This design was run with a modified .lib file in place of the original IHP SG13G2 PDK's. Gate delays, capacitances and power were changed (see the excerpt below), so these are not the results of the original IHP SG13G2. The PDK's .lef, .gds and wire RC files are unchanged.

### src/rtl/rf_port_arbiter.sv
// rtl/rf_port_arbiter.sv - round-robin arbiter mapping NREQ requesters onto a 1W/2R register file
// Optional read merging of same-address reads: define RF_ARB_READ_MERGE_EN.
module rf_port_arbiter #(
   parameter int DATA_WIDTH = 16,
   parameter int NREQ       = 4
) (
   input  logic                       clk,
   input  logic                       resetn,
   input  logic [NREQ-1:0]            req_valid,
   input  logic [NREQ-1:0]            req_write,
   input  logic [5*NREQ-1:0]          req_addr,
   input  logic [DATA_WIDTH*NREQ-1:0] req_wdata,
   output logic [NREQ-1:0]            gnt,
   output logic [NREQ-1:0]            rsp_valid,
   output logic [DATA_WIDTH*NREQ-1:0] rsp_data,
   output logic                       mem_wen1,
   output logic [4:0]                 mem_wad1,
   output logic [DATA_WIDTH-1:0]      mem_din,
   output logic                       mem_ren1,
   output logic [4:0]                 mem_rad1,
   output logic                       mem_ren2,
   output logic [4:0]                 mem_rad2,
   input  logic [DATA_WIDTH-1:0]      mem_dout1,
   input  logic [DATA_WIDTH-1:0]      mem_dout2,
   input  logic                       mem_collision,
   output logic                       err_collision
);

   localparam int PW = (NREQ > 1) ? $clog2(NREQ) : 1;

   logic [4:0]            addr_a  [NREQ];
   logic [DATA_WIDTH-1:0] wdata_a [NREQ];

   logic [PW-1:0]         ptr;
   logic [PW-1:0]         ptr_nxt;
   logic                  any_gnt;

   logic [NREQ-1:0]       gnt_c;
   logic [NREQ-1:0]       rd_gnt_c;
   logic [NREQ-1:0]       rd_port_c;
   logic                  wen_c;
   logic [4:0]            wad_c;
   logic [DATA_WIDTH-1:0] din_c;
   logic                  ren1_c;
   logic [4:0]            rad1_c;
   logic                  ren2_c;
   logic [4:0]            rad2_c;

   logic [NREQ-1:0]       rsp_valid_q;
   logic [NREQ-1:0]       rsp_port_q;
   logic                  err_q;

   int                    idx;
   logic [PW-1:0]         idx_v;
   logic [4:0]            addr;
   logic                  take;

   for (genvar gi = 0; gi < NREQ; gi++) begin : g_slice
      assign addr_a[gi]  = req_addr[5*gi +: 5];
      assign wdata_a[gi] = req_wdata[DATA_WIDTH*gi +: DATA_WIDTH];
   end

   // Scan from ptr; an op is refused when its class is full or it would
   // present a read/write or read/read pair on the same address.
   always_comb begin
      gnt_c     = '0;
      rd_gnt_c  = '0;
      rd_port_c = '0;
      wen_c     = 1'b0;
      wad_c     = '0;
      din_c     = '0;
      ren1_c    = 1'b0;
      rad1_c    = '0;
      ren2_c    = 1'b0;
      rad2_c    = '0;
      any_gnt   = 1'b0;
      ptr_nxt   = ptr;
      idx       = 0;
      idx_v     = '0;
      addr      = '0;
      take      = 1'b0;
      for (int k = 0; k < NREQ; k++) begin
         idx = int'(ptr) + k;
         if (idx >= NREQ)
            idx = idx - NREQ;
         idx_v = PW'(idx);
         addr  = addr_a[idx_v];
         take  = 1'b0;
         if (req_valid[idx_v]) begin
            if (req_write[idx_v]) begin
               if (!wen_c && !(ren1_c && addr == rad1_c) && !(ren2_c && addr == rad2_c)) begin
                  take  = 1'b1;
                  wen_c = 1'b1;
                  wad_c = addr;
                  din_c = wdata_a[idx_v];
               end
            end else if (!(wen_c && addr == wad_c)) begin
               if (ren1_c && addr == rad1_c) begin
`ifdef RF_ARB_READ_MERGE_EN
                  take             = 1'b1;
                  rd_gnt_c[idx_v]  = 1'b1;
                  rd_port_c[idx_v] = 1'b0;
`endif
               end else if (ren2_c && addr == rad2_c) begin
`ifdef RF_ARB_READ_MERGE_EN
                  take             = 1'b1;
                  rd_gnt_c[idx_v]  = 1'b1;
                  rd_port_c[idx_v] = 1'b1;
`endif
               end else if (!ren1_c) begin
                  take             = 1'b1;
                  ren1_c           = 1'b1;
                  rad1_c           = addr;
                  rd_gnt_c[idx_v]  = 1'b1;
                  rd_port_c[idx_v] = 1'b0;
               end else if (!ren2_c) begin
                  take             = 1'b1;
                  ren2_c           = 1'b1;
                  rad2_c           = addr;
                  rd_gnt_c[idx_v]  = 1'b1;
                  rd_port_c[idx_v] = 1'b1;
               end
            end
         end
         if (take) begin
            gnt_c[idx_v] = 1'b1;
            if (!any_gnt) begin
               any_gnt = 1'b1;
               ptr_nxt = (idx == NREQ - 1) ? '0 : PW'(idx + 1);
            end
         end
      end
   end

   assign gnt      = resetn ? gnt_c  : '0;
   assign mem_wen1 = resetn & wen_c;
   assign mem_wad1 = resetn ? wad_c  : '0;
   assign mem_din  = resetn ? din_c  : '0;
   assign mem_ren1 = resetn & ren1_c;
   assign mem_rad1 = resetn ? rad1_c : '0;
   assign mem_ren2 = resetn & ren2_c;
   assign mem_rad2 = resetn ? rad2_c : '0;

   always_ff @(posedge clk) begin
      if (!resetn) begin
         ptr         <= '0;
         rsp_valid_q <= '0;
         rsp_port_q  <= '0;
         err_q       <= 1'b0;
      end else begin
         if (any_gnt)
            ptr <= ptr_nxt;
         rsp_valid_q <= rd_gnt_c;
         rsp_port_q  <= rd_port_c;
         if (mem_collision)
            err_q <= 1'b1;
      end
   end

   // Tags select which registered read port feeds each requester's response.
   for (genvar gi = 0; gi < NREQ; gi++) begin : g_rsp
      assign rsp_data[DATA_WIDTH*gi +: DATA_WIDTH] =
         rsp_valid_q[gi] ? (rsp_port_q[gi] ? mem_dout2 : mem_dout1) : '0;
   end

   assign rsp_valid     = rsp_valid_q;
   assign err_collision = err_q;

endmodule

### config.mk
export PLATFORM = ihp-sg13g2
export DESIGN_NAME = rf_port_arbiter
export DESIGN_NICKNAME = d
export VERILOG_FILES = /design/src/rtl/rf_port_arbiter.sv
export SDC_FILE = /design/constraint.sdc
export NUM_CORES = 1
export LEC_CHECK = 0
export BUFFER_PORTS_ARGS = -buffer_cell sg13g2_buf_4
export CORE_MARGIN = 24
export CORE_UTILIZATION = 58
export DETAILED_ROUTE_END_ITERATION = 6
export LIB_FILES = /design/modified/sg13g2_stdcell_typ_1p20V_25C.lib
export PLACE_DENSITY = 0.85
export SETUP_SLACK_MARGIN = 0.05
export SLEW_MARGIN = 0
export SYNTH_ARGS = -nofsm -noshare
export SYNTH_HDL_FRONTEND = slang
export SYNTH_SLANG_ARGS = --single-unit
### constraint.sdc
create_clock -name clk -period 2.7 [get_ports clk]
set_input_delay 0.405 -clock clk [delete_from_list [all_inputs] [get_ports clk]]
set_output_delay 0.405 -clock clk [all_outputs]
set_load 0.01 [all_outputs]
### ihp-sg13g2_excerpts/config.mk
# From ihp-sg13g2/config.mk (excerpt)
# A value set with ?= is a default, which the design's own settings replace.
export DONT_USE_CELLS += \
sg13g2_lgcp_1 \
sg13g2_sighold \
sg13g2_slgcp_1 \
sg13g2_dfrbp_2
export CORE_MARGIN ?= 17.5
export PLACE_DENSITY ?= 0.65
export MIN_ROUTING_LAYER    ?= Metal2
export MAX_ROUTING_LAYER    ?= Metal5
### ihp-sg13g2_excerpts/tech.lef
# From ihp-sg13g2/lef/sg13g2_tech.lef (excerpt)
LAYER Metal1
  TYPE ROUTING ;
  DIRECTION HORIZONTAL ;
  PITCH 0.42 ;
  WIDTH 0.16 ;
END Metal1
LAYER Metal2
  TYPE ROUTING ;
  DIRECTION VERTICAL ;
  PITCH 0.48 ;
  WIDTH 0.20 ;
END Metal2
LAYER Metal3
  TYPE ROUTING ;
  DIRECTION HORIZONTAL ;
  PITCH 0.42 ;
  WIDTH 0.20 ;
END Metal3
LAYER Metal4
  TYPE ROUTING ;
  DIRECTION VERTICAL ;
  PITCH 0.48 ;
  WIDTH 0.20 ;
END Metal4
LAYER Metal5
  TYPE ROUTING ;
  DIRECTION HORIZONTAL ;
  PITCH 0.42 ;
  WIDTH 0.20 ;
END Metal5
# From ihp-sg13g2/lef/sg13g2_stdcell.lef (excerpt)
SITE CoreSite
  CLASS CORE ;
  SIZE 0.48 BY 3.78 ;
END CoreSite
### ihp-sg13g2_excerpts/setRC.tcl
# From ihp-sg13g2/setRC.tcl (excerpt)
# Resistance in kohm and capacitance in pF, per um of wire. Final timing uses extracted values instead.
set_layer_rc -layer Metal2 -resistance 2.53519E-03 -capacitance 1.69121E-04
set_layer_rc -layer Metal3 -resistance 1.54329E-03 -capacitance 1.82832E-04
set_layer_rc -layer Metal4 -resistance 6.31424E-04 -capacitance 1.66454E-04
set_layer_rc -layer Metal5 -resistance 6.84051E-04 -capacitance 8.57431E-05
set_wire_rc -signal -resistance 2.07259E-03 -capacitance 1.73072E-04
set_wire_rc -clock -resistance 2.48603E-03 -capacitance 1.44812E-04
### ihp-sg13g2_excerpts/modified/cells.lib
/* modified .lib: these are not the original PDK's values */
/* An excerpt, not the whole library; the values are the modified ones that the flow read. It holds,
   for a selection of cell families, the type with the most instances after synthesis of the first
   run. It also covers part of the worst setup path after synthesis of the first run. Delay tables
   are given for some arcs of that path, cut to the rows and columns near its slews and loads. Of an
   arc's conditions, only those that set its delay on the path are kept. The other tables are
   samples, cut to their first index points. Everything else is left out. */
/* /design/modified/sg13g2_stdcell_typ_1p20V_25C.lib (modified) */
library (sg13g2_stdcell_typ_1p20V_25C) {
  delay_model : table_lookup;
  capacitive_load_unit (1,pf);
  leakage_power_unit : "1pW";
  time_unit : "1ns";
  voltage_unit : "1V";
  nom_voltage : 1.2;
  power_lut_template (POWER_7x7ds1) {
    variable_1 : input_transition_time;
    variable_2 : total_output_net_capacitance;
  }
  lu_table_template (TIMING_DELAY_7x7ds1) {
    variable_1 : input_net_transition;
    variable_2 : total_output_net_capacitance;
  }
  cell (sg13g2_a21o_1) {
    area : 12.7008;
    pin (X) {
      direction : "output";
      function : "((A1*A2)+B1)";
      timing () {
        related_pin : "A2";
        timing_sense : positive_unate;
        timing_type : combinational;
        when : "!B1";
        cell_fall (TIMING_DELAY_7x7ds1) {
          index_1 ("0.0186, 0.0966");
          index_2 ("0.001, 0.0234");
          values ( \
            "0.0764203, 0.125425", \
            "0.100171, 0.149676" \
          );
        }
      }
    }
    pin (A1) {
      direction : "input";
      capacitance : 0.00233712;
    }
    pin (A2) {
      direction : "input";
      capacitance : 0.00241431;
    }
    pin (B1) {
      direction : "input";
      capacitance : 0.0022632;
    }
  }
  cell (sg13g2_a21oi_1) {
    area : 9.072;
    cell_leakage_power : 81.2787;
    pin (Y) {
      direction : "output";
      function : "!((A1*A2)+B1)";
      internal_power () {
        related_pin : "B1";
        rise_power (POWER_7x7ds1) {
          index_1 ("0.0186, 0.0966");
          index_2 ("0.001, 0.0234");
          values ( \
            "0.00165358, 0.00198351", \
            "0.00160976, 0.00180001" \
          );
        }
      }
    }
    pin (A1) {
      direction : "input";
      capacitance : 0.00259197;
    }
    pin (A2) {
      direction : "input";
      capacitance : 0.00262256;
    }
    pin (B1) {
      direction : "input";
      capacitance : 0.00247533;
    }
  }
  cell (sg13g2_and2_1) {
    area : 9.072;
    cell_leakage_power : 130.73;
    pin (X) {
      direction : "output";
      function : "(A*B)";
      internal_power () {
        related_pin : "B";
        rise_power (POWER_7x7ds1) {
          index_1 ("0.0186, 0.0966");
          index_2 ("0.001, 0.0234");
          values ( \
            "0.00452938, 0.00476266", \
            "0.00438648, 0.00459531" \
          );
        }
      }
    }
    pin (A) {
      direction : "input";
      capacitance : 0.00282224;
    }
    pin (B) {
      direction : "input";
      capacitance : 0.00281509;
    }
  }
  cell (sg13g2_and3_1) {
    area : 12.7008;
    pin (X) {
      direction : "output";
      function : "(A*B*C)";
      timing () {
        related_pin : "C";
        timing_sense : positive_unate;
        timing_type : combinational;
        cell_fall (TIMING_DELAY_7x7ds1) {
          index_1 ("0.0966, 0.174, 0.3294");
          index_2 ("0.001, 0.0234");
          values ( \
            "0.0806985, 0.12525", \
            "0.100254, 0.145836", \
            "0.128966, 0.177007" \
          );
        }
      }
    }
    pin (A) {
      direction : "input";
      capacitance : 0.00281465;
    }
    pin (B) {
      direction : "input";
      capacitance : 0.002791;
    }
    pin (C) {
      direction : "input";
      capacitance : 0.00279995;
    }
  }
  cell (sg13g2_buf_1) {
    area : 7.2576;
    cell_leakage_power : 131.277;
    pin (X) {
      direction : "output";
      function : "A";
    }
    pin (A) {
      direction : "input";
      capacitance : 0.00167491;
    }
  }
  cell (sg13g2_buf_4) {
    area : 14.5152;
    pin (X) {
      direction : "output";
      function : "A";
      timing () {
        related_pin : "A";
        timing_sense : positive_unate;
        timing_type : combinational;
        cell_rise (TIMING_DELAY_7x7ds1) {
          index_1 ("0.0186, 0.0966, 0.174");
          index_2 ("0.001, 0.0936");
          values ( \
            "0.0510211, 0.10546", \
            "0.0810446, 0.136335", \
            "0.10229, 0.15936" \
          );
        }
      }
    }
    pin (A) {
      direction : "input";
      capacitance : 0.00273959;
    }
  }
  cell (sg13g2_dfrbpq_1) {
    area : 48.9888;
    cell_leakage_power : 525.831;
    pin (Q) {
      direction : "output";
      function : "IQ";
      timing () {
        related_pin : "CLK";
        timing_sense : non_unate;
        timing_type : rising_edge;
        cell_rise (TIMING_DELAY_7x7ds1) {
          index_1 ("0.0186, 0.0966");
          index_2 ("0.001, 0.0234, 0.039");
          values ( \
            "0.12505, 0.177245, 0.211898", \
            "0.155106, 0.207762, 0.242507" \
          );
        }
      }
    }
    pin (CLK) {
      direction : "input";
      capacitance : 0.0025758;
    }
    pin (D) {
      direction : "input";
      capacitance : 0.00132025;
    }
    pin (RESET_B) {
      direction : "input";
      capacitance : 0.00473059;
    }
    ff (IQ,IQN) {
      clear : "RESET_B'";
      clocked_on : "CLK";
      next_state : "D";
    }
  }
  cell (sg13g2_inv_1) {
    area : 5.4432;
    cell_leakage_power : 88.8345;
    pin (Y) {
      direction : "output";
      function : "!(A)";
      timing () {
        related_pin : "A";
        timing_sense : negative_unate;
        timing_type : combinational;
        cell_rise (TIMING_DELAY_7x7ds1) {
          index_1 ("0.0186, 0.0966");
          index_2 ("0.001, 0.0234");
          values ( \
            "0.01748, 0.0721624", \
            "0.0338584, 0.108272" \
          );
        }
      }
    }
    pin (A) {
      direction : "input";
      capacitance : 0.00235131;
    }
  }
  cell (sg13g2_mux2_1) {
    area : 18.144;
    cell_leakage_power : 325.167;
    pin (X) {
      direction : "output";
      function : "(!S*A0)+(S*A1)";
      timing () {
        related_pin : "S";
        timing_sense : negative_unate;
        timing_type : combinational;
        when : "(A0 * !A1)";
        cell_fall (TIMING_DELAY_7x7ds1) {
          index_1 ("0.0186, 0.0966");
          index_2 ("0.001, 0.0234");
          values ( \
            "0.124746, 0.184216", \
            "0.154793, 0.214197" \
          );
        }
      }
      internal_power () {
        related_pin : "S";
        rise_power (POWER_7x7ds1) {
          index_1 ("0.0186, 0.0966");
          index_2 ("0.001, 0.0234");
          values ( \
            "0.00535529, 0.00557985", \
            "0.0053014, 0.00551457" \
          );
        }
      }
    }
    pin (A0) {
      direction : "input";
      capacitance : 0.00211322;
    }
    pin (A1) {
      direction : "input";
      capacitance : 0.0021923;
    }
    pin (S) {
      direction : "input";
      capacitance : 0.00383824;
    }
  }
  cell (sg13g2_nand2_1) {
    area : 7.2576;
    cell_leakage_power : 58.4968;
    pin (Y) {
      direction : "output";
      function : "!(A*B)";
    }
    pin (A) {
      direction : "input";
      capacitance : 0.00308795;
    }
    pin (B) {
      direction : "input";
      capacitance : 0.00318659;
    }
  }
  cell (sg13g2_nand4_1) {
    area : 10.8864;
    pin (Y) {
      direction : "output";
      function : "!(A*B*C*D)";
      timing () {
        related_pin : "D";
        timing_sense : negative_unate;
        timing_type : combinational;
        cell_fall (TIMING_DELAY_7x7ds1) {
          index_1 ("0.0186, 0.0966, 0.174");
          index_2 ("0.001, 0.0234, 0.039");
          values ( \
            "0.0812972, 0.255672, 0.37577", \
            "0.106618, 0.284185, 0.404637", \
            "0.12397, 0.307167, 0.428146" \
          );
        }
      }
    }
    pin (A) {
      direction : "input";
      capacitance : 0.003072;
    }
    pin (B) {
      direction : "input";
      capacitance : 0.00322106;
    }
    pin (C) {
      direction : "input";
      capacitance : 0.0032411;
    }
    pin (D) {
      direction : "input";
      capacitance : 0.00320929;
    }
  }
  cell (sg13g2_nor2_1) {
    area : 7.2576;
    cell_leakage_power : 67.168;
    pin (Y) {
      direction : "output";
      function : "!(A+B)";
    }
    pin (A) {
      direction : "input";
      capacitance : 0.00228051;
    }
    pin (B) {
      direction : "input";
      capacitance : 0.00218929;
    }
  }
  cell (sg13g2_nor3_2) {
    area : 16.3296;
    pin (Y) {
      direction : "output";
      function : "!(A+B+C)";
      timing () {
        related_pin : "C";
        timing_sense : negative_unate;
        timing_type : combinational;
        cell_rise (TIMING_DELAY_7x7ds1) {
          index_1 ("0.0186, 0.0966");
          index_2 ("0.001, 0.0468, 0.078");
          values ( \
            "0.0296307, 0.162257, 0.250086", \
            "0.0444975, 0.181017, 0.269305" \
          );
        }
      }
    }
    pin (A) {
      direction : "input";
      capacitance : 0.00431977;
    }
    pin (B) {
      direction : "input";
      capacitance : 0.00431385;
    }
    pin (C) {
      direction : "input";
      capacitance : 0.00417889;
    }
  }
  cell (sg13g2_o21ai_1) {
    area : 9.072;
    cell_leakage_power : 148.169;
    pin (Y) {
      direction : "output";
      function : "!((A1+A2)*B1)";
      timing () {
        related_pin : "A1";
        timing_sense : negative_unate;
        timing_type : combinational;
        cell_rise (TIMING_DELAY_7x7ds1) {
          index_1 ("0.0186, 0.0966");
          index_2 ("0.001, 0.0234, 0.039");
          values ( \
            "0.0394365, 0.13194, 0.195281", \
            "0.0562555, 0.151059, 0.214566" \
          );
        }
      }
    }
    pin (A1) {
      direction : "input";
      capacitance : 0.00306811;
    }
    pin (A2) {
      direction : "input";
      capacitance : 0.00303995;
    }
    pin (B1) {
      direction : "input";
      capacitance : 0.00292076;
    }
  }
  cell (sg13g2_or2_1) {
    area : 9.072;
    cell_leakage_power : 122.938;
    pin (X) {
      direction : "output";
      function : "(A+B)";
    }
    pin (A) {
      direction : "input";
      capacitance : 0.00232062;
    }
    pin (B) {
      direction : "input";
      capacitance : 0.00215929;
    }
  }
  cell (sg13g2_or3_1) {
    area : 12.7008;
    pin (X) {
      direction : "output";
      function : "(A+B+C)";
      timing () {
        related_pin : "B";
        timing_sense : positive_unate;
        timing_type : combinational;
        cell_fall (TIMING_DELAY_7x7ds1) {
          index_1 ("0.0186, 0.0966, 0.174");
          index_2 ("0.001, 0.0234, 0.039");
          values ( \
            "0.0935181, 0.148259, 0.175881", \
            "0.114079, 0.169015, 0.196935", \
            "0.129333, 0.185424, 0.213529" \
          );
        }
      }
    }
    pin (A) {
      direction : "input";
      capacitance : 0.00243858;
    }
    pin (B) {
      direction : "input";
      capacitance : 0.00237597;
    }
    pin (C) {
      direction : "input";
      capacitance : 0.0022589;
    }
  }
  cell (sg13g2_tiehi) {
    area : 7.2576;
    cell_leakage_power : 58.0661;
    pin (L_HI) {
      direction : "output";
      function : "1";
    }
  }
  cell (sg13g2_xor2_1) {
    area : 14.5152;
    cell_leakage_power : 175.576;
    pin (X) {
      direction : "output";
      function : "(A^B)";
      timing () {
        related_pin : "A";
        timing_sense : positive_unate;
        timing_type : combinational;
        when : "!B";
        cell_fall (TIMING_DELAY_7x7ds1) {
          index_1 ("0.0186, 0.0966");
          index_2 ("0.001, 0.0234");
          values ( \
            "0.0517176, 0.0880221", \
            "0.0687834, 0.105686" \
          );
        }
      }
    }
    pin (A) {
      direction : "input";
      capacitance : 0.00436641;
    }
    pin (B) {
      direction : "input";
      capacitance : 0.00390306;
    }
  }
}
# results with the modified .lib
* The excerpt's cells in the synthesized netlist of the first run
Instances and area:
- mux2_1 | number 129, area 2340.6 um^2
- and2_1 | number 89, area 807.4 um^2
- a21oi_1 | number 88, area 798.3 um^2
- buf_1 | number 87, area 631.4 um^2
- nor2_1 | number 74, area 537.1 um^2
- nand2_1 | number 55, area 399.2 um^2
- o21ai_1 | number 35, area 317.5 um^2
- a21o_1 | number 32, area 406.4 um^2
- inv_1 | number 19, area 103.4 um^2
- xor2_1 | number 16, area 232.2 um^2
- nand4_1 | number 14, area 152.4 um^2
- dfrbpq_1 | number 11, area 538.9 um^2
- buf_4 | number 11, area 159.7 um^2
- and3_1 | number 7, area 88.9 um^2
- or2_1 | number 7, area 63.5 um^2
- or3_1 | number 5, area 63.5 um^2
- nor3_2 | number 4, area 65.3 um^2
- tiehi | number 1, area 7.3 um^2
- types not in the excerpt (21) | number 294, area 5168.1 um^2
- all cells | number 978, area 12881.1 um^2

* Worst setup path after synthesis of the first run, arc by arc
OpenSTA, ideal clock, no wires.
Start of the path: path type input to output, arrival at the input port 0.4050 ns
Arcs:
- buf_1 | pins A -> X, edge in and out fall -> fall, input slew 0.0000 ns, fanout 5, load capacitance 0.0127 pF, arc delay 0.0529 ns
- mux4_1 | pins A3 -> X, edge in and out fall -> fall, input slew 0.0346 ns, fanout 1, load capacitance 0.0062 pF, arc delay 0.1772 ns
- buf_8 | pins A -> X, edge in and out fall -> fall, input slew 0.0436 ns, fanout 9, load capacitance 0.0254 pF, arc delay 0.0602 ns
- xor2_1 | pins A -> X, edge in and out fall -> fall, input slew 0.0186 ns, fanout 3, load capacitance 0.0110 pF, arc delay 0.0680 ns
- or3_1 | pins B -> X, edge in and out fall -> fall, input slew 0.0498 ns, fanout 3, load capacitance 0.0090 pF, arc delay 0.1215 ns
- nor3_2 | pins C -> Y, edge in and out fall -> rise, input slew 0.0384 ns, fanout 5, load capacitance 0.0167 pF, arc delay 0.0793 ns
- mux2_1 | pins S -> X, edge in and out rise -> fall, input slew 0.0953 ns, fanout 2, load capacitance 0.0076 pF, arc delay 0.1718 ns
- a221oi_1 | pins A1 -> Y, edge in and out fall -> rise, input slew 0.0438 ns, fanout 1, load capacitance 0.0029 pF, arc delay 0.1008 ns
- buf_4 | pins A -> X, edge in and out rise -> rise, input slew 0.0806 ns, fanout 6, load capacitance 0.0191 pF, arc delay 0.0856 ns
- a21oi_2 | pins A2 -> Y, edge in and out rise -> fall, input slew 0.0278 ns, fanout 2, load capacitance 0.0050 pF, arc delay 0.0400 ns
- or3_1 | pins C -> X, edge in and out fall -> fall, input slew 0.0283 ns, fanout 1, load capacitance 0.0025 pF, arc delay 0.0886 ns
- a221oi_1 | pins A2 -> Y, edge in and out fall -> rise, input slew 0.0241 ns, fanout 2, load capacitance 0.0067 pF, arc delay 0.1301 ns
- nand4_1 | pins D -> Y, edge in and out rise -> fall, input slew 0.1153 ns, fanout 3, load capacitance 0.0082 pF, arc delay 0.1687 ns
- and3_1 | pins C -> X, edge in and out fall -> fall, input slew 0.1273 ns, fanout 1, load capacitance 0.0062 pF, arc delay 0.0990 ns
- buf_8 | pins A -> X, edge in and out fall -> fall, input slew 0.0256 ns, fanout 4, load capacitance 0.0296 pF, arc delay 0.0550 ns
- buf_16 | pins A -> X, edge in and out fall -> fall, input slew 0.0193 ns, fanout 10, load capacitance 0.0236 pF, arc delay 0.0486 ns
- a21o_1 | pins A2 -> X, edge in and out fall -> fall, input slew 0.0147 ns, fanout 1, load capacitance 0.0100 pF, arc delay 0.0949 ns
At the end point: arrival time 2.0472 ns, required time 2.2950 ns, slack 0.2478 ns

# results with the modified .lib
==> implementation parameters, run 1 <==
Parameter                              Value

Floorplan
  Chip width    between 150 and 200 um
  Number of standard-cell rows in the floorplan    38
  Number of tapcells    0
  Core Region    0.02137 mm2
  I/O Pins    234
  Die height    between 150 and 200 um
  Die outline area    0.03882 mm2
  Starting density of the core    60.27%

Critical path
  Largest fanout on the critical path    7
  Startpoint type of the worst setup path    primary input
  Critical Path, Cell by Cell    buf_4 > or2_1 > mux4_1 > nand4_1 > buf_2 > nor3_2 > buf_2 > mux2_1 > a22oi_1 > buf_4 > a21oi_2 > or3_1 > a221oi_1 > buf_2 > nand4_1 > buf_2 > buf_2 > and2_2 > nand4_1 > nand3_1 > buf_4
  Worst path required time    between 2000 and 2500 ps
  CP Class    in2out
  Cell type with the highest occurrence count on the critical path    sg13g2_buf_2
  R2r endpoint    rsp_valid[1]
  Category of the worst setup path capture point    primary output
  Slack of the worst reg-to-reg path    150 ps
  Worst Reg-to-Reg Cells    32
  Library cell contributing the largest single delay on the critical path    sg13g2_mux4_1
  Data arrival at the endpoint of the critical path    between 2000 and 2500 ps
  Worst path max stage delay    140 ps
  Worst R2R Start    ptr[0]

Timing
  Transition time at the pin with the least slew margin    between 200 and 300 ps
  Number of slew-limit violations in the final report    0
  Achievable frequency    ~380 MHz
  Number of hold-slack violations in the final timing report    0
  RSZ-0062 raised after global routing    yes
  Final period utilization    97.04%
  Shortest period the worst path allows    2620 ps
  Worst hold margin    229.7 ps
  Slew margin rel.    89.94%
  Number of max-fanout violations in the final report    0
  Setup violators final    0
  Worst clock skew    2.340 ps

Clocking
  Clock Latency Late Sink    approximately 90 ps
  H-tree levels    1
  Number of sinks on the clock net    11
  Root Buffer    sg13g2_buf_8
  Number of hold buffers added after cts    0
  Number of buffers added by the clock tree synthesis step    3
  Clock Tree Buf Depth    2
  CTS tree    done
  Clock transition at the register clock pins on the worst setup and hold paths after CTS    20 ps

Synthesis
  Top FF cell, synth    sg13g2_dfrbpq_1
  Number of distinct library cells after synthesis    39
  Area share of the largest cell type after synthesis    18.17%
  Flip-flop and latch count after synthesis    11
  Most numerous cell in the Yosys netlist    sg13g2_mux2_1
  Netlist area before placement    0.01288 mm2
  Library cell with the largest summed area after synthesis    sg13g2_mux2_1
  Mean instance size in the synthesized netlist    13.17 um2
  Warnings from Yosys    1
  Share of synthesized area occupied by flip-flops and latches    4.183%
  Cell types occupying the most area after synthesis    sg13g2_mux2_1 (18%), sg13g2_mux4_1 (17%), sg13g2_and2_1 (6.3%)
  Leading cell types by count after synthesis    sg13g2_mux2_1 (129), sg13g2_and2_1 (89), sg13g2_a21oi_1 (88), sg13g2_buf_1 (87), sg13g2_nor2_1 (74)
  Number of cells produced by synthesis    between 900 and 1,000

Route
  Initial DRC count    roughly 780
  Sum of routed wire segments on Metal2    just over 20 mm
  First-pass detailed-route iteration total    5
  Sum of routed wire length over all layers    40.49 mm
  Metal3 wire length    ~18 mm
  Residual antenna-violating net count after detailed routing    0
  Routed Metal4 length    2.461 mm
  Vias per std cell    between 6 and 7
  Routed wire length per instance    31.49 um
  Overall via count from detail_route    8,838
  Post-route DRC    0

Global route
  Total global routing track utilization    13.10%
  Maximum number of pins on one net before global-route repair    9
  Via count of the first global-routing pass    8,438
  Residual overflow from global routing    0
  Wire length of the first global-routing pass    60.08 mm
  Number of antenna violations at the first check in global routing    0

Finish
  Area Overhead vs Synth    29.13%
  Final antenna diode count    0
  Layout Utilization    77.83%
  Fraction of final layout cells sized beyond drive strength 1    roughly a quarter
  Final nets    1,414
  Non-filler cells, final    approximately 1,300

Worst hold path
  Hold depth    2
  Class of the tightest hold or removal check    reg2reg
  Min-Delay Endpoint    err_collision
  Startpoint of the worst hold path    err_collision

Flow run
  Number of max-cap violations    0

Power and ir drop
  Post-layout total power    approximately 5100 uW
  Peak supply drop    9.295 mV
  Leakage power    0.4718 uW
  P per Cell Area    306.5 mW/mm2

Outcome
  Outcome    finished, final reports clean

Placed design
  Last weighted congestion value of the routability-driven placer    0.6467
  Detailed placement HPWL    34.64 mm
  Port bufs    233
  Placed cells    1,236
worst max-delay path, delay by kind of cell:
kind | cells | cell delay, ps
AND/OR/NAND/NOR | 8 | 670
buffers and inverters | 8 | 600
multiplexers | 2 | 280
AO/OA/AOI/OAI | 3 | 240
metrics by stage:
step	setup WS [ps]	setup TNS [ps]	cell area, um2
CTS	43.49	0	16110
finish	80.05	0	16630
detailed placement	-48.16	-212.0	15960
floorplan	247.8	0	12950
global placement	-32.34	-39.15	15960
global route	-51.36	-91.90	16630
timing repair:
item,in CTS,in global routing
resized for setup,2,50
setup endpoints to repair,31,38
pin swaps,6,25
setup buffers,7,39
flip-flops by register name (all words and copies together) (netlist names):
register       flops
err_collision      1
ptr                2
rsp_port_q         4
rsp_valid          4
logic make-up (layout without fill, tap and decap cells):
kind of cell | count (synthesis) | after routing | share of synthesized area, %
buf+inv | 156 | 454 | 12.44
other cells | 1 | 11 | 0.05634
xor+xnor | 31 | 31 | 3.493
mux | 186 | 186 | 35.03
compound gates | 233 | 233 | 19.73
flops | 11 | 11 | 4.183
simple gates | 360 | 360 | 25.07
cell type report:
cell class	instances	area (um2)
timing repair buffer	430	5031
sequential	11	542.5
multi-input combinational	810	10780
tie	11	79.83
clock buffer	4	85.28
inverter	20	112.5
fill	921	4739
where the power goes:
part           total, uW  switching, uW  internal (uW)
Sequential           308           54.8            254
Clock               94.2           38.8           55.2
Combinational       4700           2790           1900
cells in the final DEF, fill, tap and decap left out, types with 6 or more instances in the layout:
cell type        instances
sg13g2_a21o_1           31
sg13g2_a21oi_1          86
sg13g2_a21oi_2           6
sg13g2_a221oi_1         43
sg13g2_a22oi_1          31
sg13g2_and2_1           87
sg13g2_and3_1            6
sg13g2_buf_1           162
sg13g2_buf_2            26
sg13g2_buf_4           236
sg13g2_buf_8             8
sg13g2_dfrbpq_1          9
sg13g2_inv_1            18
sg13g2_mux2_1          129
sg13g2_mux4_1           57
sg13g2_nand2_1          52
sg13g2_nand2_2           7
sg13g2_nand2b_1         17
sg13g2_nand3_1          29
sg13g2_nand4_1          14
sg13g2_nor2_1           74
sg13g2_nor2b_1          15
sg13g2_nor3_1           19
sg13g2_o21ai_1          35
sg13g2_or2_1             7
sg13g2_tiehi            11
sg13g2_xnor2_1          15
sg13g2_xor2_1           16
per-layer routing:
layer / up-vias / global-route usage [%] / share of wire, %
Metal1: 4240 / - / -
Metal2: 4121 / 33.04 / 51
Metal3: 465 / 20.23 / 43
Metal4: 12 / 0.5795 / 6.1
Metal5: - / 0 / 0.089
how the worst max path moves through the flow:
| stage | to | slack, ps | startpoint | cells past startpoint |
|---|---|---|---|---|
| after floorplan | mem_din[14] | 250 | req_addr[4] | 17 |
| after global placement | mem_ren2 | -30 | req_valid[1] | 18 |
| after detailed placement | mem_ren2 | -50 | req_valid[1] | 18 |
| after CTS | mem_ren2 | 40 | req_valid[1] | 17 |
| after global routing | rsp_valid[1] | -50 | req_addr[6] | 30 |
| final | gnt[1] | 80 | req_addr[6] | 21 |
No activity file was read; power rests on OpenSTA's default activity.
==> inputs of run 2 (changes only) <==
--- a/config.mk
+++ b/config.mk
@@ -10,6 +10,7 @@
 export CORE_UTILIZATION = 58
 export DETAILED_ROUTE_END_ITERATION = 6
 export LIB_FILES = /design/modified/sg13g2_stdcell_typ_1p20V_25C.lib
+export MAX_ROUTING_LAYER = Metal4
 export PLACE_DENSITY = 0.85
 export SETUP_SLACK_MARGIN = 0.05
 export SLEW_MARGIN = 0
# results with the modified .lib
==> implementation parameters, run 2 (same netlist as run 1, synthesis figures left out) <==
Parameter                              Value

Route
  Vias per std cell    6.830 (-0.62%)
  Post-route DRC    0 (unchanged)
  Initial DRC count    835 (+7.5%)
  Residual antenna-violating net count after detailed routing    0 (unchanged)
  Routed wire length per instance    31.57 um (+0.25%)
  Sum of routed wire length over all layers    40.50 mm (about the same)
  Overall via count from detail_route    8,763 (-0.85%)
  First-pass detailed-route iteration total    5 (unchanged)

Timing
  Worst clock skew    1.934 ps (-0.4059 ps)
  Number of hold-slack violations in the final timing report    0 (unchanged)
  Number of slew-limit violations in the final report    0 (unchanged)
  Number of max-fanout violations in the final report    0 (unchanged)
  RSZ-0062 raised after global routing    yes
  Setup violators final    0 (unchanged)
  Achievable frequency    382.1 MHz (+0.10%)
  Shortest period the worst path allows    2617 ps (-2.651 ps)
  Final period utilization    96.94% (-0.098 points)
  Transition time at the pin with the least slew margin    256.8 ps (+4.475 ps)
  Slew margin rel.    89.76% (-0.18 points)
  Final total negative setup slack    0 ps (unchanged)

Critical path
  Buffers and inverters on the worst path    8 (unchanged)
  Kind of cell with the highest combined delay on the critical path    simple AND/OR/NAND/NOR gates
  Worst path max stage delay    140 ps (about the same)
  Worst Reg-to-Reg Cells    32 (unchanged)
  Library cell contributing the largest single delay on the critical path    sg13g2_mux4_1
  Data arrival at the endpoint of the critical path    2210 ps (about the same)
  Cell type with the highest occurrence count on the critical path    sg13g2_buf_2
  Category of the worst setup path capture point    primary output
  Worst R2R Start    ptr[0]
  Slack of the worst reg-to-reg path    140 ps (about the same)
  Critical Path, Cell by Cell    buf_4 > or2_1 > mux4_1 > nand4_1 > buf_2 > nor3_2 > buf_2 > mux2_1 > a22oi_1 > buf_4 > a21oi_2 > or3_1 > a221oi_1 > buf_2 > nand4_1 > buf_2 > buf_2 > and2_2 > nand4_1 > nand3_1 > buf_4
  R2r endpoint    rsp_valid[1]
  Startpoint type of the worst setup path    primary input
  Largest fanout on the critical path    7 (unchanged)
  Worst path required time    2300 ps (about the same)
  CP Class    in2out

Finish
  Final nets    1,411 (-0.21%)
  Highest-count cells in the layout ignoring fill and taps    sg13g2_buf_4 (235), sg13g2_buf_1 (158), sg13g2_mux2_1 (129)
  Final antenna diode count    0 (unchanged)
  Layout Utilization    77.78% (about the same)
  Final-layout fill cell count    922 (+0.11%)
  Most common cell after layout, fill and taps aside    sg13g2_buf_4
  Fraction of final layout cells sized beyond drive strength 1    24.32% (+0.21 points)
  Final Cell Area    0.01662 mm2 (about the same)
  Area Overhead vs Synth    29.04% (about the same)

Clocking
  H-tree levels    1 (unchanged)
  Clock transition at the register clock pins on the worst setup and hold paths after CTS    20 ps (about the same)
  Number of sinks on the clock net    11 (unchanged)
  Number of buffers added by the clock tree synthesis step    3 (unchanged)
  CTS tree    done
  Clock Tree Buf Depth    2 (unchanged)
  Clock Latency Late Sink    90 ps (about the same)
  Root Buffer    sg13g2_buf_8

Power and ir drop
  P per Cell Area    306.1 mW/mm2 (-0.13%)
  Peak supply drop    8.797 mV (-5.4%)
  Post-layout total power    5088 uW (-0.19%)
  Leakage power    0.4724 uW (+0.13%)
  Share of power burned in combinational logic    92.1% (about the same)
  Net switching power figure    2876 uW (-0.34%)
  Sequential cell fraction of total power    6.0% (about the same)
  Clock network fraction of total power    1.9% (about the same)
  Internal    2211 uW (about the same)
  Sw Share    56.53% (-0.086 points)

Worst hold path
  Class of the tightest hold or removal check    reg2reg
  Min-Delay Endpoint    err_collision
  Hold depth    2 (unchanged)
  Startpoint of the worst hold path    err_collision

Floorplan
  Number of tapcells    0 (unchanged)
  Core Region    0.02137 mm2 (unchanged)
  Die height    197.0 um (unchanged)
  Number of standard-cell rows in the floorplan    38 (unchanged)
  I/O Pins    234 (unchanged)
  Die outline area    0.03882 mm2 (unchanged)
  Starting density of the core    60.27% (unchanged)
  Chip width    197.0 um (unchanged)

Global route
  Total global routing track utilization    18.16% (+5.1 points)
  Wire length of the first global-routing pass    60.22 mm (+0.24%)
  Residual overflow from global routing    0 (unchanged)
  Via count of the first global-routing pass    8,475 (+0.44%)
  Number of antenna violations at the first check in global routing    0 (unchanged)
  Maximum number of pins on one net before global-route repair    9 (unchanged)

Placed design
  Cell Area, Placed    0.01596 mm2 (unchanged)
  Port bufs    233 (unchanged)
  Detailed placement HPWL    34.64 mm (unchanged)
  Last weighted congestion value of the routability-driven placer    0.8158 (+26%)

Outcome
  Outcome    finished, final reports clean

Flow run
  Number of max-cap violations    0 (unchanged)
[run 2: cell count changes in the layout (fill, tap and decap cells not counted), sizes merged]
| cell | delta |
|---|---|
| buf | -3 |
[run 2: per-stage QoR]
| stage | instances | worst slack [ps] | hold slack [ps] |
|---|---|---|---|
| finish | 1283 | 82.70 | 229.7 |
| global route | 1283 | -50.05 | 245.8 |
| detailed placement | 1236 | -48.16 | 227.2 |
| floorplan | 988 | 247.8 | 234.5 |
| CTS | 1247 | 43.49 | 232.0 |
| global placement | 1236 | -32.34 | 227.3 |
[run 2: timing repair]
item                                    4_1_cts  5_1_grt
hold buffers                                  0        0
pin swaps                                     6       24
endpoints found under the setup margin       31       38
setup buffers                                 7       36
gates resized for setup                       2       53
[run 2: final cells by class]
class	instances	area (um2)	area share [%]
Timing Repair Buffer	427	5020	30.20
Tie cell	11	79.83	0.4802
Clock buffer	4	85.28	0.5130
Multi-Input combinational cell	810	10780	64.87
Inverter	20	112.5	0.6767
Sequential cell	11	542.5	3.263
[run 2: power groups by stage]
stage / combinational [uW] / clock [uW] / sequential (uW)
after floorplan: 3110 / 0 / 270
after global placement: 4310 / 0 / 303
after detailed placement: 4390 / 0 / 306
after CTS: 4430 / 94.4 / 306
after global routing: 5080 / 102 / 317
final: 4690 / 94.4 / 306
[run 2: worst register-to-register path, delay by kind of cell, from the launching register on]
family                 cells  stage delay (ps)
buffers and inverters     19             1180
AND/OR/NAND/NOR            7              540
flip-flops                 1              170
multiplexers               1              140
XOR/XNOR                   1               60
AO/OA/AOI/OAI              4              360
[run 2: per-layer routing]
layer   part of all wire [%]  wire length [um]  GRT usage (%)
Metal2                    50             20420          33.13
Metal3                    43             17520          20.22
Metal4                   6.3              2549         0.5568
Metal5                     0                 0              -
[run 2: how the worst max path moves through the flow]
stage | start | endpoint | depth (start not counted)
finish | req_addr[6] | gnt[1] | 21
global route | req_addr[6] | rsp_valid[1] | 30
CTS | req_valid[1] | mem_ren2 | 17
detailed placement | req_valid[1] | mem_ren2 | 18
global placement | req_valid[1] | mem_ren2 | 18
floorplan | req_addr[4] | mem_din[14] | 17
==> inputs of run 3 (changes only) <==
--- a/config.mk
+++ b/config.mk
@@ -6,6 +6,7 @@
 export NUM_CORES = 1
 export LEC_CHECK = 0
 export BUFFER_PORTS_ARGS = -buffer_cell sg13g2_buf_4
+export CORE_ASPECT_RATIO = 1.4
 export CORE_MARGIN = 24
 export CORE_UTILIZATION = 58
 export DETAILED_ROUTE_END_ITERATION = 6
# results with the modified .lib
==> implementation parameters, run 3 (same netlist as run 1, synthesis figures left out) <==
Parameter                              Value

Outcome
  Outcome    finished, final reports clean

Power and ir drop
  Sequential cell fraction of total power    6.1% (about the same)
  P per Cell Area    305.5 mW/mm2 (-0.18%)
  Sw Share    56.55% (about the same)
  Leakage power    0.4579 uW (-3.1%)
  Peak supply drop    9.907 mV (+13%)
  Internal    2217 uW (+0.25%)
  Net switching power figure    2886 uW (+0.35%)
  Share of power burned in combinational logic    92.1% (about the same)
  Clock network fraction of total power    1.9% (about the same)

Route
  Sum of routed wire segments on Metal2    18.61 mm (-8.9%)
  Overall via count from detail_route    8,944 (+2.1%)
  Residual antenna-violating net count after detailed routing    0 (unchanged)
  Vias per std cell    6.859 (+0.42%)
  Sum of routed wire length over all layers    39.96 mm (-1.3%)
  Metal3 wire length    17.20 mm (-1.8%)
  Routed Metal4 length    4.151 mm (+63%)
  Initial DRC count    829 (-0.72%)
  Post-route DRC    0 (unchanged)
  First-pass detailed-route iteration total    5 (unchanged)
  Routed wire length per instance    30.64 um (-2.9%)

Clocking
  Number of buffers added by the clock tree synthesis step    3 (unchanged)
  Root Buffer    sg13g2_buf_8
  H-tree levels    1 (unchanged)
  Number of sinks on the clock net    11 (unchanged)
  Clock Latency Late Sink    90 ps (about the same)
  Clock Tree Buf Depth    2 (unchanged)
  Clock transition at the register clock pins on the worst setup and hold paths after CTS    20 ps (about the same)
  CTS tree    done

Floorplan
  Number of standard-cell rows in the floorplan    45 (+18%)
  Number of tapcells    0 (unchanged)
  Chip width    174.0 um (-12%)
  Die height    224.3 um (+14%)
  Die outline area    0.03902 mm2 (+0.52%)
  Starting density of the core    60.22% (about the same)
  Core Region    0.02139 mm2 (about the same)
  I/O Pins    234 (unchanged)

Timing
  Worst Setup Slack, final    39.24 ps (-43.45 ps)
  RSZ-0062 raised after global routing    yes
  Worst clock skew    3.140 ps (+1.206 ps)
  Number of max-fanout violations in the final report    0 (unchanged)
  Setup violators final    0 (unchanged)
  Slew margin rel.    89.69% (about the same)
  Transition time at the pin with the least slew margin    258.5 ps (+1.706 ps)
  Achievable frequency    375.8 MHz (-1.6%)
  Shortest period the worst path allows    2661 ps (+43.45 ps)
  Final period utilization    98.55% (+1.6 points)
  Number of hold-slack violations in the final timing report    0 (unchanged)
  Number of slew-limit violations in the final report    0 (unchanged)

Critical path
  CP Class    in2out
  Data arrival at the endpoint of the critical path    2260 ps (+50 ps)
  Worst path required time    2300 ps (about the same)
  Category of the worst setup path capture point    primary output
  Largest fanout on the critical path    8 (+1)
  Startpoint type of the worst setup path    primary input

Finish
  Final antenna diode count    0 (unchanged)
  Final-layout fill cell count    953 (+3.4%)
  Most common cell after layout, fill and taps aside    sg13g2_buf_4
  Area occupied by registers    540.7 um2 (-0.33%)
  Fraction of final layout cells sized beyond drive strength 1    23.39% (-0.93 points)
  Total area of multi-input combinational cells    0.01076 mm2 (-0.22%)
  Area Overhead vs Synth    29.68%
  Layout Utilization    78.09% (+0.32 points)
  Highest-count cells in the layout ignoring fill and taps    sg13g2_buf_4 (233), sg13g2_buf_1 (177), sg13g2_mux2_1 (128)
  Final nets    1,432 (+1.5%)

Global route
  Wire length of the first global-routing pass    59.45 mm (-1.3%)
  Residual overflow from global routing    0 (unchanged)
  Via count of the first global-routing pass    8,406 (-0.81%)
  Maximum number of pins on one net before global-route repair    9 (unchanged)
  Total global routing track utilization    17.76% (-0.41 points)
  Number of antenna violations at the first check in global routing    0 (unchanged)

Flow run
  Number of max-cap violations    0 (unchanged)

Worst hold path
  Class of the tightest hold or removal check    reg2reg

Placed design
  Pre-CTS worst setup slack    -44.77 ps (+3.396 ps)
  Port bufs    233 (unchanged)
  Detailed placement HPWL    33.93 mm (-2.0%)
  Last weighted congestion value of the routability-driven placer    0.8030 (-1.6%)
## run 3: critical path, stage by stage
cell,delay (ps)
sg13g2_buf_4,50
sg13g2_nand2b_1,70
sg13g2_mux4_1,140
sg13g2_nand4_1,130
sg13g2_buf_2,80
sg13g2_nor3_2,90
sg13g2_buf_2,80
sg13g2_mux2_1,140
sg13g2_a22oi_1,60
sg13g2_buf_2,80
sg13g2_buf_2,50
sg13g2_a21o_1,70
sg13g2_nand3_1,70
sg13g2_a221oi_1,80
sg13g2_buf_2,80
sg13g2_nand4_1,130
sg13g2_buf_2,90
sg13g2_and3_2,120
sg13g2_buf_1,60
sg13g2_a21o_1,100
sg13g2_buf_4,60
## run 3: area by class of cell
class,instances,share of cell area [%]
clock buffer,4,0.5105
timing repair buffer,448,30.70
inverter,20,0.6625
sequential,11,3.237
multi-input combinational,810,64.41
tie,11,0.4779
## run 3: path summary, 6_finish.rpt
path / start / endpoint / slack, ps / cells after the start
worst min-delay path: err_collision / err_collision / 230 / 2
worst max-delay path: req_addr[16] / mem_wad1[1] / 40 / 21
worst max register to register: ptr[1] / rsp_port_q[3] / 450 / 18
worst min register to register: err_collision / err_collision / 230 / 2
## run 3: power groups by stage
stage	Combinational [uW]	Sequential, uW	Clock (uW)
floorplan	3110	270	0
global placement	4350	313	0
detailed placement	4450	313	0
CTS	4490	313	96.9
global route	5120	316	101
finish	4700	311	94.8
## run 3: metal layers
| layer | global-route usage (%) | share of wire [%] | up-vias |
|---|---|---|---|
| Metal3 | 19.03 | 43 | 617 |
| Metal1 | - | - | 4269 |
| Metal5 | - | 0 | - |
| Metal4 | 1.472 | 10 | 0 |
| Metal2 | 32.41 | 47 | 4058 |
## run 3: through the flow
| step | hold WS [ps] | area, um2 | TNS [ps] | std cells | power, uW |
|---|---|---|---|---|---|
| 2_1_floorplan | 234.5 | 12950 | 0 | 988 | 3381 |
| 3_3_place_gp | 229.0 | 16180 | -135.3 | 1265 | 4664 |
| 3_5_place_dp | 231.7 | 16180 | -468.0 | 1265 | 4763 |
| 4_1_cts | 236.9 | 16330 | 0 | 1276 | 4899 |
| 5_1_grt | 258.6 | 16710 | -2100 | 1304 | 5542 |
| 6_report | 231.8 | 16710 | 0 | 1304 | 5104 |
## run 3: what timing repair did
action	4_1_cts	5_1_grt
pin swaps	3	15
setup buffers	7	28
endpoints found under the setup margin	35	38
hold buffers	0	0
gates resized for setup	4	30
